File: src/rtl/tdm_demux_1to4.sv
// Receive side of the 4:1 TDM link: realigns on slot-0 frame sync, assembles
// slot words in shadow registers and publishes each complete frame at once.
module tdm_demux_1to4 #(
    parameter int WIDTH = 8
) (
    input  logic                 clk,
    input  logic                 rst_n,
    input  logic [WIDTH-1:0]     din,
    input  logic                 din_valid,
    input  logic                 frame_sync,
    output logic [4*WIDTH-1:0]   dout,
    output logic                 frame_done,
    output logic [3:0]           lane_strobe,
    output logic [1:0]           slot,
    output logic                 sync_err,
    output logic                 locked
);

    typedef enum logic {
        IDLE = 1'b0,
        RUN  = 1'b1
    } state_t;

    state_t                  state_q, state_d;
    logic [1:0]              slot_q, slot_d;
    logic [2:0][WIDTH-1:0]   shadow_q, shadow_d;
    logic [4*WIDTH-1:0]      dout_q, dout_d;
    logic                    frame_done_q, frame_done_d;
    logic [3:0]              lane_strobe_q, lane_strobe_d;
    logic                    sync_err_q, sync_err_d;

    always_comb begin
        state_d       = state_q;
        slot_d        = slot_q;
        shadow_d      = shadow_q;
        dout_d        = dout_q;
        frame_done_d  = 1'b0;
        lane_strobe_d = 4'b0000;
        sync_err_d    = 1'b0;

        if (din_valid) begin
            if (frame_sync && (state_q == IDLE || slot_q == 2'd0 || state_q == RUN)) begin
                // Any sync beat starts a fresh frame; off-slot-0 in RUN is an early sync.
                sync_err_d    = (state_q == RUN) && (slot_q != 2'd0);
                shadow_d[0]   = din;
                lane_strobe_d = 4'b0001;
                slot_d        = 2'd1;
                state_d       = RUN;
            end else if (state_q == RUN) begin
                if (slot_q == 2'd0) begin
                    sync_err_d = 1'b1;
                    slot_d     = 2'd0;
                    state_d    = IDLE;
                end else begin
                    lane_strobe_d[slot_q] = 1'b1;
                    slot_d                = slot_q + 2'd1;
                    case (slot_q)
                        2'd1:    shadow_d[1] = din;
                        2'd2:    shadow_d[2] = din;
                        default: begin
                            // Last slot bypasses its shadow and goes straight to dout.
                            dout_d       = {din, shadow_q[2], shadow_q[1], shadow_q[0]};
                            frame_done_d = 1'b1;
                        end
                    endcase
                end
            end
        end
    end

    always_ff @(posedge clk or negedge rst_n) begin
        if (!rst_n) begin
            state_q       <= IDLE;
            slot_q        <= 2'd0;
            shadow_q      <= '0;
            dout_q        <= '0;
            frame_done_q  <= 1'b0;
            lane_strobe_q <= 4'b0000;
            sync_err_q    <= 1'b0;
        end else begin
            state_q       <= state_d;
            slot_q        <= slot_d;
            shadow_q      <= shadow_d;
            dout_q        <= dout_d;
            frame_done_q  <= frame_done_d;
            lane_strobe_q <= lane_strobe_d;
            sync_err_q    <= sync_err_d;
        end
    end

    assign dout        = dout_q;
    assign frame_done  = frame_done_q;
    assign lane_strobe = lane_strobe_q;
    assign slot        = slot_q;
    assign sync_err    = sync_err_q;
    assign locked      = (state_q == RUN);

endmodule

File: config.mk
export PLATFORM = ihp-sg13g2
export DESIGN_NAME = tdm_demux_1to4
export DESIGN_NICKNAME = d
export VERILOG_FILES = /design/src/rtl/tdm_demux_1to4.sv
export SDC_FILE = /design/constraint.sdc
export NUM_CORES = 1
export LEC_CHECK = 0
export ABC_AREA = 1
export BUFFER_PORTS_ARGS = -buffer_cell sg13g2_buf_2
export CAP_MARGIN = 5
export CORE_UTILIZATION = 45
export CTS_BUF_LIST = sg13g2_buf_4 sg13g2_buf_8
export DETAILED_ROUTE_END_ITERATION = 8
export PLACE_DENSITY = 0.68
export SLEW_MARGIN = 20
export SYNTH_ARGS = -nofsm -noshare
export SYNTH_HDL_FRONTEND = slang
export SYNTH_SLANG_ARGS = --single-unit
File: constraint.sdc
create_clock -name clk -period 1.6 [get_ports clk]
set_input_delay 0 -clock clk [delete_from_list [all_inputs] [get_ports clk]]
set_output_delay 0 -clock clk [all_outputs]
set_load 0.02 [all_outputs]
# == Word level (Yosys, flattened, before mapping) ==
# Index checks and enable logic that the tools add are counted.
# word_totals
register_bits,65
inputBits,12
wordCells,53
# classes
addsub,1
n_lt_le_gt_ge,2
n_eq_ne,2
mux,21
bitwise,4
n_reduce_logical,14
# op_table
operator,n
two-way mux 4 bit,4
AND reduction 5 bit,3
two-way mux 1 bit,13
two-way mux 2 bit,3
NOT 1 bit,4
AND reduction 2 bit,2
nonzero test 2 bit,2
logical AND 1 bit,3
< comparator 2 x 3 -> 1 bit (second input constant),1
adder 2 x 1 -> 2 bit (second input constant),1
demux 1 bit (select 2 bit),1
== test 2 x 1 -> 1 bit (second input constant),1
== test 2 bit (second input constant),1
greater-or-equal comparator 2 x 1 -> 1 bit (second input constant),1
logical NOT 2 bit,1
logical OR 1 bit,2
OR reduction 2 bit,1

# == Logic depth before layout (Yosys ltp) ==
# Gate-level depths: netlist (run 1).
# logic_depth
ltp_word,8
depth_mapped,7

# == Worst setup path after synthesis (run 1) ==
# OpenSTA, ideal clock, no wires.
# synth_timing
path_kind,register -> register
startpoint,"register state_q, in the netlist locked"
endpoint,"register dout_q[10], in the netlist dout[10]"
setup_time_ns,0.118
arrival_time_ns,0.782
required_ns,1.482
path_slack_ns,0.700
stages_incl_launch_ff,8
period_less_slack_ns,0.900
cell_sequence,dfrbpq_1 nand2_2 nor2_2 buf_8 nand2_2 buf_8 nand2_2 nand2_2
# synth_between
elab_chain_len,6
# synth_lines
element,line,source
start: declaration,24,"state_t state_q, state_d;"
start signal: assignment,81,state_q <= state_d;
NOT 1 bit,42,if (frame_sync && (state_q == IDLE || slot_q == 2'd0 || state_q == RUN)) begin
logical OR 1 bit (2 in series),42,
logical AND 1 bit,42,
NOT 1 bit (no line),n/a,
AND reduction 5 bit (no line) (*),n/a,
end signal: assignment,84,dout_q <= dout_d;
end: declaration,27,"logic [4*WIDTH-1:0] dout_q, dout_d;"
# Every way passes the cells marked *; elsewhere a longest branch is shown, timed or not.
# A chain may end at the register's enable or synchronous reset.

# == Worst setup path after layout (run 1) ==
# layout_timing
startpoint,"register state_q, in the netlist locked"
endpoint,"register dout_q[24], in the netlist dout[24]"
# The elaborated chain is that of the path after synthesis.

==> key figures, run 1 <==
Status
  • Status: finished, violations left
  • Failing checks: fanout limit

STA
  • Worst Skew: ~2.8 ps
  • Pins over their fanout limit: 1
  • Min Tclk post-route: around 1200 ps
  • Fmax: between 0.8 and 0.9 GHz
  • RSZ-0062 raised after global routing: false
  • Slew margin rel.: 0.898
  • Final Cycle Share: 0.746
  • Final hold viol count: 0
  • Final setup fails: 0
  • Fin Setup TNS: 0 ps
  • Slew @ Worst Pin: around 260 ps
  • Final slew viol count: 0
  • Final worst slack: 406 ps

GRT
  • First-pass GRT wire length: 13,800 µm
  • Vias in the first global route: around 2,200
  • Largest net degree at the start of global routing: 17
  • Initial antenna violation count: 0
  • Total grt overflow: 0
  • Total GRT Usage: 0.0635

Layout
  • Area Overhead vs Synth: 21.9%
  • Fill count: between 500 and 600
  • Final nets: around 370
  • Post-Layout Cell Count: roughly 360
  • Antenna Cells: 0
  • Share of layout cells above drive strength 1: 0.379

Logic synthesis
  • Register bit total from synthesis: 64
  • Syn avg cell area: about 20 µm²
  • Top post-synthesis cells by area: dfrbpq_1 (62%), nand2_2 (13%), nand3_1 (9.0%)
  • Post-Synthesis Cells: between 200 and 300
  • Most instantiated cells after synthesis: dfrbpq_1 (64), nand2_2 (62), nand3_1 (50)
  • Cell area after synthesis: approximately 5100 µm²
  • Synth area leader: dfrbpq_1
  • Syn. warnings: 1
  • Unique masters post-synth: 16
  • Most common cell in the synthesized netlist: dfrbpq_1
  • Post-synth top area share: 0.620
  • Post-Syn Nets: 270
  • Sequential share of the synthesized area: 0.620
  • Top_reg_cell synth: dfrbpq_1

Worst setup path
  • Cell mode on critical path: buf_1
  • Flop2flop setup slack: between 400 and 500 ps
  • Crit path DAT: 1410 ps
  • Critical path class: flip-flop to flip-flop
  • R2r endpoint: dout[24]$_DFFE_PN0P_
  • CP max FO: 8
  • Worst EP required: around 1800 ps
  • Setup crit end kind: flip-flop
  • CP bufs+invs: 3
  • Worst R2R Start: locked$_DFFE_PN0P_
  • Levels on crit path: 7
  • R2R depth: 7
  • Critical-path cell list: nand2_2 > nor2_2 > buf_1 > buf_1 > buf_1 > nand3_1 > nand2_2
  • Worst setup SP type: flip-flop
  • Slowest stage delay, CP: about 200 ps
  • Critical path's slowest cell: dfrbpq_1
  • Top delay family on crit path: buffers and inverters

Route
  • Routed length on Metal2: 4750 µm
  • Routed WL: 8720 µm
  • Drt drc: 0
  • Metal3 routed WL: around 4000 µm
  • WL per Instance: 24.3 µm
  • First-pass DRT Iterations: 4
  • Metal4 wire length: about 46 µm
  • Via count: between 1,500 and 2,000
  • Avg Vias per Cell: approximately 5.5
  • Initial drt markers: 91
  • Post-detailed-route count of antenna-violating nets: 0

Clocking
  • CTS tree: done
  • Root buffer cell: buf_4
  • Post-cts hold buffer count: 11
  • Clock slew at reported path FFs: 30 ps
  • Total CTS buffers: 17
  • Later-pin clock latency in the skew report: between 300 and 400 ps
  • Cts repair resizes: 0
  • Clock Tree Buf Depth: 2
  • H-Tree Depth: 4
  • Setup bufs post-CTS: 0
  • CTS Sinks: 64

Run
  • Number of max-cap violations: 0

Placed design
  • Placed insts: about 330
  • Dpl hpwl: 6580 µm
  • Port buffer count: 52
  • Setup WS pre-CTS: 452 ps
  • Gpl congestion: 0.487

Floorplan
  • Die H: around 140 µm
  • I/O pins: 53
  • Core Region: ~11,000 µm²
  • Tap cells: 0
  • Die area: roughly 20,000 µm²
  • Die width: between 100 and 150 µm
  • Row count: 27
  • Starting Density: 0.469

Power
  • Pwr Total: roughly 5.7 mW
  • P per Cell Area: about 920 nW/µm²
  • Maximum VDD drop: roughly 7 mV
  • P_leak: about 330 nW

Worst hold path
  • Worst hold-check path type: input port to asynchronous set/reset pin
worst max-delay path by stage:
| stage | start | endpoint | slack (ps) |
|---|---|---|---|
| finish | locked$_DFFE_PN0P_ | dout[24]$_DFFE_PN0P_ | 410 |
| global route | locked$_DFFE_PN0P_ | dout[24]$_DFFE_PN0P_ | 300 |
| CTS | locked$_DFFE_PN0P_ | dout[24]$_DFFE_PN0P_ | 420 |
| detailed placement | locked$_DFFE_PN0P_ | dout[17]$_DFFE_PN0P_ | 450 |
| global placement | slot[1]$_DFFE_PN0P_ | dout[18]$_DFFE_PN0P_ | 470 |
| floorplan | locked$_DFFE_PN0P_ | dout[10]$_DFFE_PN0P_ | 700 |
final cells by class:
type                    count  area [µm²]  share of cell area
inverters                   6        32.7             0.00530
clock buffers              17         392              0.0636
multi-input cells         174        1690               0.274
repair buffers             98         909               0.148
flip-flops and latches     64        3140               0.509
worst register-to-register path, delay by kind of cell, from the launching register on:
family,cells,stage delay (ps)
AND/OR/NAND/NOR,4,390
flip-flops,1,200
buffers and inverters,3,480
where the power goes:
part,internal [mW],switching (mW)
clock,0.752,0.421
sequential,3.01,0.243
combinational,0.532,0.728
routing by layer:
metal	part of all wire	GRT usage
Metal3	0.45	0.103
Metal4	0.0053	0
Metal2	0.54	0.157
Metal5	0	0
flip-flops by register name, indices dropped and copies added (netlist names):
signal       count
sync_err         1
slot             2
shadow_q        24
lane_strobe      3
dout            32
frame_done       1
locked           1
stage by stage:
stage | utilization | hold WS (ps) | area, µm²
after floorplan | - | 97.0 | 5050
after global placement | 0.518 | 215 | 5590
after detailed placement | 0.518 | 217 | 5590
after CTS | 0.571 | 61.4 | 6160
after global routing | 0.571 | 60.1 | 6160
final | 0.571 | 60.0 | 6160
cell usage in the layout (no fill, tap or decap):
master         count
buf_1             33
nand3_1           50
buf_4              1
and2_1             1
nor3_1             1
mux2_1             8
dlygate4sd3_1     11
nand2_2           62
nor2_2             2
a21o_1             1
o21ai_1            1
nand2_1           45
nor2b_2            1
dfrbpq_1          64
buf_8             16
buf_2             54
nor2_1             2
inv_1              6
kinds of logic after synthesis:
| group | after synthesis | share of synthesized area |
|---|---|---|
| flip-flops | 64 | 0.620 |
| AO/OA/AOI/OAI | 2 | 0.00431 |
| buffers and inverters | 20 | 0.0452 |
| multiplexers | 8 | 0.0287 |
| AND/OR/NAND/NOR | 164 | 0.301 |
Power figures use the tool's default switching activity.
==> run 2: changes to the inputs <==
--- a/config.mk
+++ b/config.mk
@@ -5,13 +5,13 @@
 export SDC_FILE = /design/constraint.sdc
 export NUM_CORES = 1
 export LEC_CHECK = 0
-export ABC_AREA = 1
+export ABC_AREA = 0
 export BUFFER_PORTS_ARGS = -buffer_cell sg13g2_buf_2
 export CAP_MARGIN = 5
 export CORE_UTILIZATION = 45
 export CTS_BUF_LIST = sg13g2_buf_4 sg13g2_buf_8
 export DETAILED_ROUTE_END_ITERATION = 8
-export PLACE_DENSITY = 0.68
+export PLACE_DENSITY = 0.7
 export SLEW_MARGIN = 20
 export SYNTH_ARGS = -nofsm -noshare
 export SYNTH_HDL_FRONTEND = slang
==> constraint.sdc (replaced) <==
create_clock -name clk -period 1.2 [get_ports clk]
set_input_delay 0 -clock clk [delete_from_list [all_inputs] [get_ports clk]]
set_output_delay 0 -clock clk [all_outputs]
set_load 0.02 [all_outputs]
==> run 2 against run 1 <==
Against the previous run: critical endpoint is now dout[8]$_DFFE_PN0P_; non-clock buffer count is 14 lower; register-to-register slack worse by 310 ps; largest power group unchanged; clock-buffer cell count stayed put; final cell count is 33% lower; synthesized cell count is 43% lower; global-route usage is 0.18 points lower; setup slack worse by 310 ps; first-iteration DRC count is 4.4% lower; the flow still finishes with violations (fanout limit).
==> key figures, run 2 <==
Status
  • Status: finished, violations left (unchanged)
  • Failing checks: fanout limit (unchanged)

GRT
  • Vias in the first global route: 1,613 (was 2,191)
  • Initial antenna violation count: 0 (unchanged)
  • First-pass GRT wire length: 11,700 µm (was 13,800 µm)
  • Total grt overflow: 0 (unchanged)
  • Total GRT Usage: 0.0618 (was 0.0635)
  • Largest net degree at the start of global routing: 17 (unchanged)

Floorplan
  • Core Region: 9340 µm² (was 10,800 µm²)
  • Tap cells: 0 (unchanged)
  • Die H: 134 µm (was 141 µm)
  • Die area: 18,100 µm² (was 19,900 µm²)
  • I/O pins: 53 (unchanged)
  • Die width: 134 µm (was 141 µm)
  • Starting Density: 0.477 (was 0.469)
  • Row count: 25 (was 27)

STA
  • Final Cycle Share: 0.924 (was 0.746)
  • Worst Skew: 2.77 ps (about the same)
  • Final setup fails: 0 (unchanged)
  • Final slew viol count: 0 (unchanged)
  • Slew margin rel.: 0.909 (was 0.898)
  • Fmax: 0.902 GHz (was 0.837 GHz)
  • RSZ-0062 raised after global routing: true (was false)
  • Fin Setup TNS: 0 ps (unchanged)
  • Final hold viol count: 0 (unchanged)
  • Min Tclk post-route: 1110 ps (was 1190 ps)
  • Slew @ Worst Pin: 228 ps (was 257 ps)
  • Pins over their fanout limit: 1 (unchanged)
  • Final worst slack: 91.8 ps (was 406 ps)

Logic synthesis
  • Top post-synthesis cells by area: dfrbpq_1 (70%), mux2_1 (23%), buf_8 (1.6%) (was dfrbpq_1 (62%), nand2_2 (13%), nand3_1 (9.0%))
  • Most common cell in the synthesized netlist: dfrbpq_1 (unchanged)
  • Syn. warnings: 1 (unchanged)
  • Post-synth top area share: 0.704 (was 0.620)
  • Post-Synthesis Cells: 148 (was 258)
  • Top_reg_cell synth: dfrbpq_1 (unchanged)
  • Sequential share of the synthesized area: 0.704 (was 0.620)
  • Cell area after synthesis: 4450 µm² (was 5050 µm²)
  • Register bit total from synthesis: 64 (unchanged)
  • Unique masters post-synth: 18 (was 16)
  • Post-Syn Nets: 160 (was 270)
  • Syn avg cell area: 30.1 µm² (was 19.6 µm²)
  • Most instantiated cells after synthesis: dfrbpq_1 (64), mux2_1 (56) (was dfrbpq_1 (64), nand2_2 (62), nand3_1 (50))
  • Synth area leader: dfrbpq_1 (unchanged)

Clocking
  • Clock Tree Buf Depth: 2 (unchanged)
  • CTS tree: done (unchanged)
  • Clock slew at reported path FFs: 30 ps (about the same)
  • Later-pin clock latency in the skew report: 330 ps (about the same)
  • CTS Sinks: 64 (unchanged)
  • H-Tree Depth: 4 (unchanged)
  • Root buffer cell: buf_4 (unchanged)
  • Total CTS buffers: 17 (unchanged)

Worst setup path
  • CP max FO: 8 (unchanged)
  • Worst EP required: 1410 ps (was 1810 ps)
  • Worst setup SP type: flip-flop (unchanged)
  • Crit path DAT: 1320 ps (was 1410 ps)
  • Critical path class: flip-flop to flip-flop (unchanged)
  • Setup crit end kind: flip-flop (unchanged)

Route
  • Post-detailed-route count of antenna-violating nets: 0 (unchanged)
  • WL per Instance: 31.1 µm (was 24.3 µm)
  • Via count: 1,415 (was 1,991)
  • First-pass DRT Iterations: 4 (unchanged)
  • Routed WL: 7540 µm (was 8720 µm)
  • Avg Vias per Cell: 5.85 (was 5.55)
  • Drt drc: 0 (unchanged)
  • Initial drt markers: 87 (was 91)

Layout
  • Commonest non-fill, non-tap cell in the layout: dfrbpq_1 (unchanged)
  • Max reg flops: 32 (unchanged)
  • Final nets: 256 (was 373)
  • Most frequent cells in the layout: dfrbpq_1 (64), mux2_1 (56), buf_2 (55) (was dfrbpq_1 (64), nand2_2 (62), buf_2 (54))
  • Area Overhead vs Synth: 25.3% (was 21.9%)
  • Post-Layout Cell Count: 242 (was 359)
  • Share of layout cells above drive strength 1: 0.322 (was 0.379)
  • Antenna Cells: 0 (unchanged)

Placed design
  • Port buffer count: 52 (unchanged)
  • Dpl hpwl: 5570 µm (was 6580 µm)
  • Setup WS pre-CTS: 73.2 ps (was 452 ps)
  • Gpl congestion: 0.494 (was 0.487)
  • Placed insts: 214 (was 331)

Power
  • P_leak: 283 nW (was 330 nW)
  • Maximum VDD drop: 7.33 mV (was 6.82 mV)
  • P per Cell Area: 1270 nW/µm² (was 923 nW/µm²)

Worst hold path
  • Worst hold-check path type: input port to flip-flop (was input port to asynchronous set/reset pin)

Run
  • Number of max-cap violations: 0 (unchanged)
run 2: cell count changes in the layout (fill, tap and decap cells not counted), sizes merged:
cell,previous run,this run
and2,1,0
inv,6,4
nor2,4,2
mux2,8,56
a21oi,0,2
nand2b,0,1
nand3,50,0
buf,104,90
xnor2,0,1
nor3,1,0
nor4,0,3
o21ai,1,2
nand2,107,4
run 2: timing repair:
action | in CTS | in global routing
setup buffers | 0 | 0
hold endpoints to repair | 39 | 0
setup endpoints to repair | 0 | 15
resized for setup | 0 | 1
hold buffers | 11 | 0
run 2: worst paths after layout:
| kind | start | end | slack [ps] | cells after the start |
|---|---|---|---|---|
| min in group asynchronous | rst_n | shadow_q[13]$_DFFE_PN0P_ | 300 | 2 |
| worst max register to register | slot[1]$_DFFE_PN0P_ | dout[8]$_DFFE_PN0P_ | 90 | 5 |
| worst min register to register | shadow_q[3]$_DFFE_PN0P_ | dout[3]$_DFFE_PN0P_ | 310 | 1 |
| worst min-delay path | din[6] | dout[30]$_DFFE_PN0P_ | 250 | 3 |
| worst max-delay path | slot[1]$_DFFE_PN0P_ | dout[8]$_DFFE_PN0P_ | 90 | 5 |
| max in group asynchronous | rst_n | shadow_q[10]$_DFFE_PN0P_ | 470 | 4 |
run 2: critical path, stage by stage, from the launching register on:
cell and delay, ps:
dfrbpq_1 240, inv_1 80, nor4_2 160, buf_2 180
buf_4 160, mux2_1 170
run 2: through the flow:
| step | total power, mW | utilization | hold slack, ps | area (µm²) |
|---|---|---|---|---|
| global route | 7.39 | 0.597 | 236 | 5580 |
| CTS | 7.17 | 0.597 | 245 | 5570 |
| floorplan | 4.96 | - | 97.0 | 4450 |
| global placement | 5.51 | 0.535 | 214 | 5000 |
| detailed placement | 5.58 | 0.535 | 221 | 5000 |
| finish | 7.10 | 0.597 | 254 | 5580 |
run 2: area by class of cell:
type,instances,area (µm²)
flip-flops and latches,64,3140
fillers,439,3760
repair buffers,84,840
multi-input cells,73,1190
inverters,4,23.6
clock buffers,17,392
run 2: per-layer routing:
| layer | wire length, µm | track usage |
|---|---|---|
| Metal4 | 2 | 0 |
| Metal2 | 4550 | 0.171 |
| Metal5 | 0 | 0 |
| Metal3 | 2990 | 0.0864 |
run 2: cell families after synthesis:
group	after synthesis	synth area share
AOI/OAI and AO/OA	5	0.0110
and+or+nand+nor	11	0.0244
xor gates and xnor gates	1	0.00326
buffers and inverters	11	0.0293
muxes	56	0.228
DFF	64	0.704
run 2: where the power goes:
| part | internal, mW | switching (mW) |
|---|---|---|
| Sequential | 3.97 | 0.276 |
| Combinational | 0.677 | 0.622 |
| Clock | 1.00 | 0.556 |
==> run 3: changes to the inputs <==
--- a/config.mk
+++ b/config.mk
@@ -7,11 +7,12 @@
 export LEC_CHECK = 0
 export ABC_AREA = 0
 export BUFFER_PORTS_ARGS = -buffer_cell sg13g2_buf_2
-export CAP_MARGIN = 5
+export CAP_MARGIN = 20
 export CORE_UTILIZATION = 45
 export CTS_BUF_LIST = sg13g2_buf_4 sg13g2_buf_8
 export DETAILED_ROUTE_END_ITERATION = 8
 export PLACE_DENSITY = 0.7
+export RECOVER_POWER = 100
 export SLEW_MARGIN = 20
 export SYNTH_ARGS = -nofsm -noshare
 export SYNTH_HDL_FRONTEND = slang
==> run 3 against run 2 <==
Against the previous run: the flow still finishes with violations (fanout limit); final cell count did not move; hold slack about the same; global-route usage unchanged; total power down 1.6%; fmax about the same; critical path depth unchanged; register-to-register slack about the same; largest cell class unchanged.
==> key figures, run 3 (synthesis results as in run 2) <==
Status
  • Status: finished, violations left (unchanged)
  • Failing checks: fanout limit (unchanged)

Worst hold path
  • Worst hold-check path type: input port to flip-flop (unchanged)
  • Worst hold start: din[6] (unchanged)

Worst setup path
  • Critical path's slowest cell: dfrbpq_1 (unchanged)
  • Critical path class: flip-flop to flip-flop (unchanged)
  • CP max FO: 6 (was 8)
  • Crit path DAT: 1320 ps (about the same)
  • Critical-path cell list: inv_1 > nor4_2 > buf_2 > buf_1 > mux2_1 (was inv_1 > nor4_2 > buf_2 > buf_4 > mux2_1)
  • Crit path from: slot[1]$_DFFE_PN0P_ (unchanged)
  • Worst R2R Start: slot[1]$_DFFE_PN0P_ (unchanged)
  • Worst EP required: 1410 ps (about the same)
  • Slowest stage delay, CP: 240 ps (about the same)
  • Worst setup SP type: flip-flop (unchanged)
  • Top delay family on crit path: buffers and inverters (unchanged)
  • Setup crit end kind: flip-flop (unchanged)
  • CP bufs+invs: 3 (unchanged)

Placed design
  • Dpl hpwl: 5570 µm (unchanged)
  • Gpl congestion: 0.494 (unchanged)
  • Setup WS pre-CTS: 73.2 ps (unchanged)
  • Port buffer count: 52 (unchanged)

STA
  • Fmax: 0.903 GHz (was 0.902 GHz)
  • Pins over their fanout limit: 1 (unchanged)
  • Final worst slack: 92.8 ps (was 91.8 ps)
  • Final slew viol count: 0 (unchanged)
  • Slew @ Worst Pin: 235 ps (was 228 ps)
  • Worst Skew: 2.69 ps (was 2.77 ps)
  • RSZ-0062 raised after global routing: true (unchanged)
  • Final Cycle Share: 0.923 (was 0.924)
  • Final hold viol count: 0 (unchanged)
  • Min Tclk post-route: 1110 ps (about the same)
  • Slew margin rel.: 0.906 (was 0.909)
  • Final setup fails: 0 (unchanged)

Power
  • Pwr Total: 6.99 mW (was 7.10 mW)
  • P per Cell Area: 1270 nW/µm² (about the same)
  • P_leak: 283 nW (about the same)
  • Maximum VDD drop: 7.01 mV (was 7.33 mV)

Floorplan
  • Starting Density: 0.477 (unchanged)
  • Tap cells: 0 (unchanged)
  • Die H: 134 µm (unchanged)
  • Core Region: 9340 µm² (unchanged)
  • Die area: 18,100 µm² (unchanged)
  • Die width: 134 µm (unchanged)
  • I/O pins: 53 (unchanged)
  • Row count: 25 (unchanged)

Clocking
  • CTS Sinks: 64 (unchanged)
  • CTS tree: done (unchanged)
  • Clock Tree Buf Depth: 2 (unchanged)
  • H-Tree Depth: 4 (unchanged)
  • Total CTS buffers: 17 (unchanged)
  • Root buffer cell: buf_4 (unchanged)
  • Clock slew at reported path FFs: 30 ps (about the same)
  • Later-pin clock latency in the skew report: 330 ps (about the same)

Route
  • First-pass DRT Iterations: 4 (unchanged)
  • Post-detailed-route count of antenna-violating nets: 0 (unchanged)
  • Metal3 routed WL: 2960 µm (was 2990 µm)
  • WL per Instance: 31.0 µm (was 31.1 µm)
  • Drt drc: 0 (unchanged)
  • Initial drt markers: 77 (was 87)
  • Metal4 wire length: 8 µm (was 2 µm)
  • Via count: 1,431 (was 1,415)
  • Routed length on Metal2: 4530 µm (was 4550 µm)
  • Avg Vias per Cell: 5.91 (was 5.85)
  • Routed WL: 7500 µm (was 7540 µm)

Layout
  • Most frequent cells in the layout: dfrbpq_1 (64), buf_1 (57), mux2_1 (56) (was dfrbpq_1 (64), mux2_1 (56), buf_2 (55))
  • Core occupancy in the finished layout: 0.587 (was 0.597)
  • Commonest non-fill, non-tap cell in the layout: dfrbpq_1 (unchanged)
  • Multi-input logic area: 1190 µm² (unchanged)
  • Area Overhead vs Synth: 23.2% (was 25.3%)
  • Antenna Cells: 0 (unchanged)
  • Max reg flops: 32 (unchanged)
  • Final nets: 256 (unchanged)
  • Share of layout cells above drive strength 1: 0.149 (was 0.322)
  • Fill count: 456 (was 439)
  • Reg area: 3140 µm² (unchanged)

GRT
  • Vias in the first global route: 1,613 (unchanged)
  • Initial antenna violation count: 0 (unchanged)
  • First-pass GRT wire length: 11,700 µm (unchanged)
  • Total GRT Usage: 0.0618 (unchanged)
  • Largest net degree at the start of global routing: 17 (unchanged)
  • Total grt overflow: 0 (unchanged)

Run
  • Number of max-cap violations: 0 (unchanged)
## run 3: cell types whose count changed in the layout (fill, tap and decap cells not counted)
cell   before  now
buf_1      15   57
buf_8      17   16
buf_2      55   14
## run 3: cell type report
cell class / count / share of cell area
flip-flops and latches: 64 / 0.571
multi-input cells: 73 / 0.217
repair buffers: 84 / 0.137
clock buffers: 17 / 0.0714
inverters: 4 / 0.00430
## run 3: power by group
part	internal (mW)	switching (mW)	total, mW
Clock	1.00	0.558	1.56
Sequential	3.97	0.270	4.24
Combinational	0.578	0.616	1.19
Total	5.55	1.44	6.99
## run 3: layer usage
metal,share of wire,GRT usage
Metal2,0.60,0.171
Metal3,0.39,0.0864
Metal4,0.0011,0
Metal5,0,0
## run 3: stage by stage
| stage | cells | instance area (µm²) | TNS [ps] | hold WS, ps |
|---|---|---|---|---|
| 2_1_floorplan | 148 | 4450 | 0 | 97.0 |
| 3_3_place_gp | 214 | 5000 | 0 | 214 |
| 3_5_place_dp | 214 | 5000 | 0 | 221 |
| 4_1_cts | 242 | 5570 | 0 | 245 |
| 5_1_grt | 242 | 5490 | -25.2 | 236 |
| 6_report | 242 | 5490 | 0 | 254 |
## run 3: what timing repair did
item                       in CTS  in global routing
setup endpoints to repair       0                 15
hold buffers                   11                  0
setup buffers                   0                  0
resized for setup               0                  1
hold endpoints to repair       39                  0
## run 3: path summary, 6_finish.rpt
kind	to	slack [ps]	cells past startpoint
max	dout[27]$_DFFE_PN0P_	90	5
min	dout[30]$_DFFE_PN0P_	250	3
min in group asynchronous	shadow_q[13]$_DFFE_PN0P_	360	2
max reg2reg	dout[27]$_DFFE_PN0P_	90	5
max in group asynchronous	shadow_q[7]$_DFFE_PN0P_	320	4
min reg2reg	dout[9]$_DFFE_PN0P_	310	1
## run 3: tightest hold or removal path, stage by stage
cell           delay, ps
dlygate4sd3_1        340
buf_2                 90
mux2_1                90
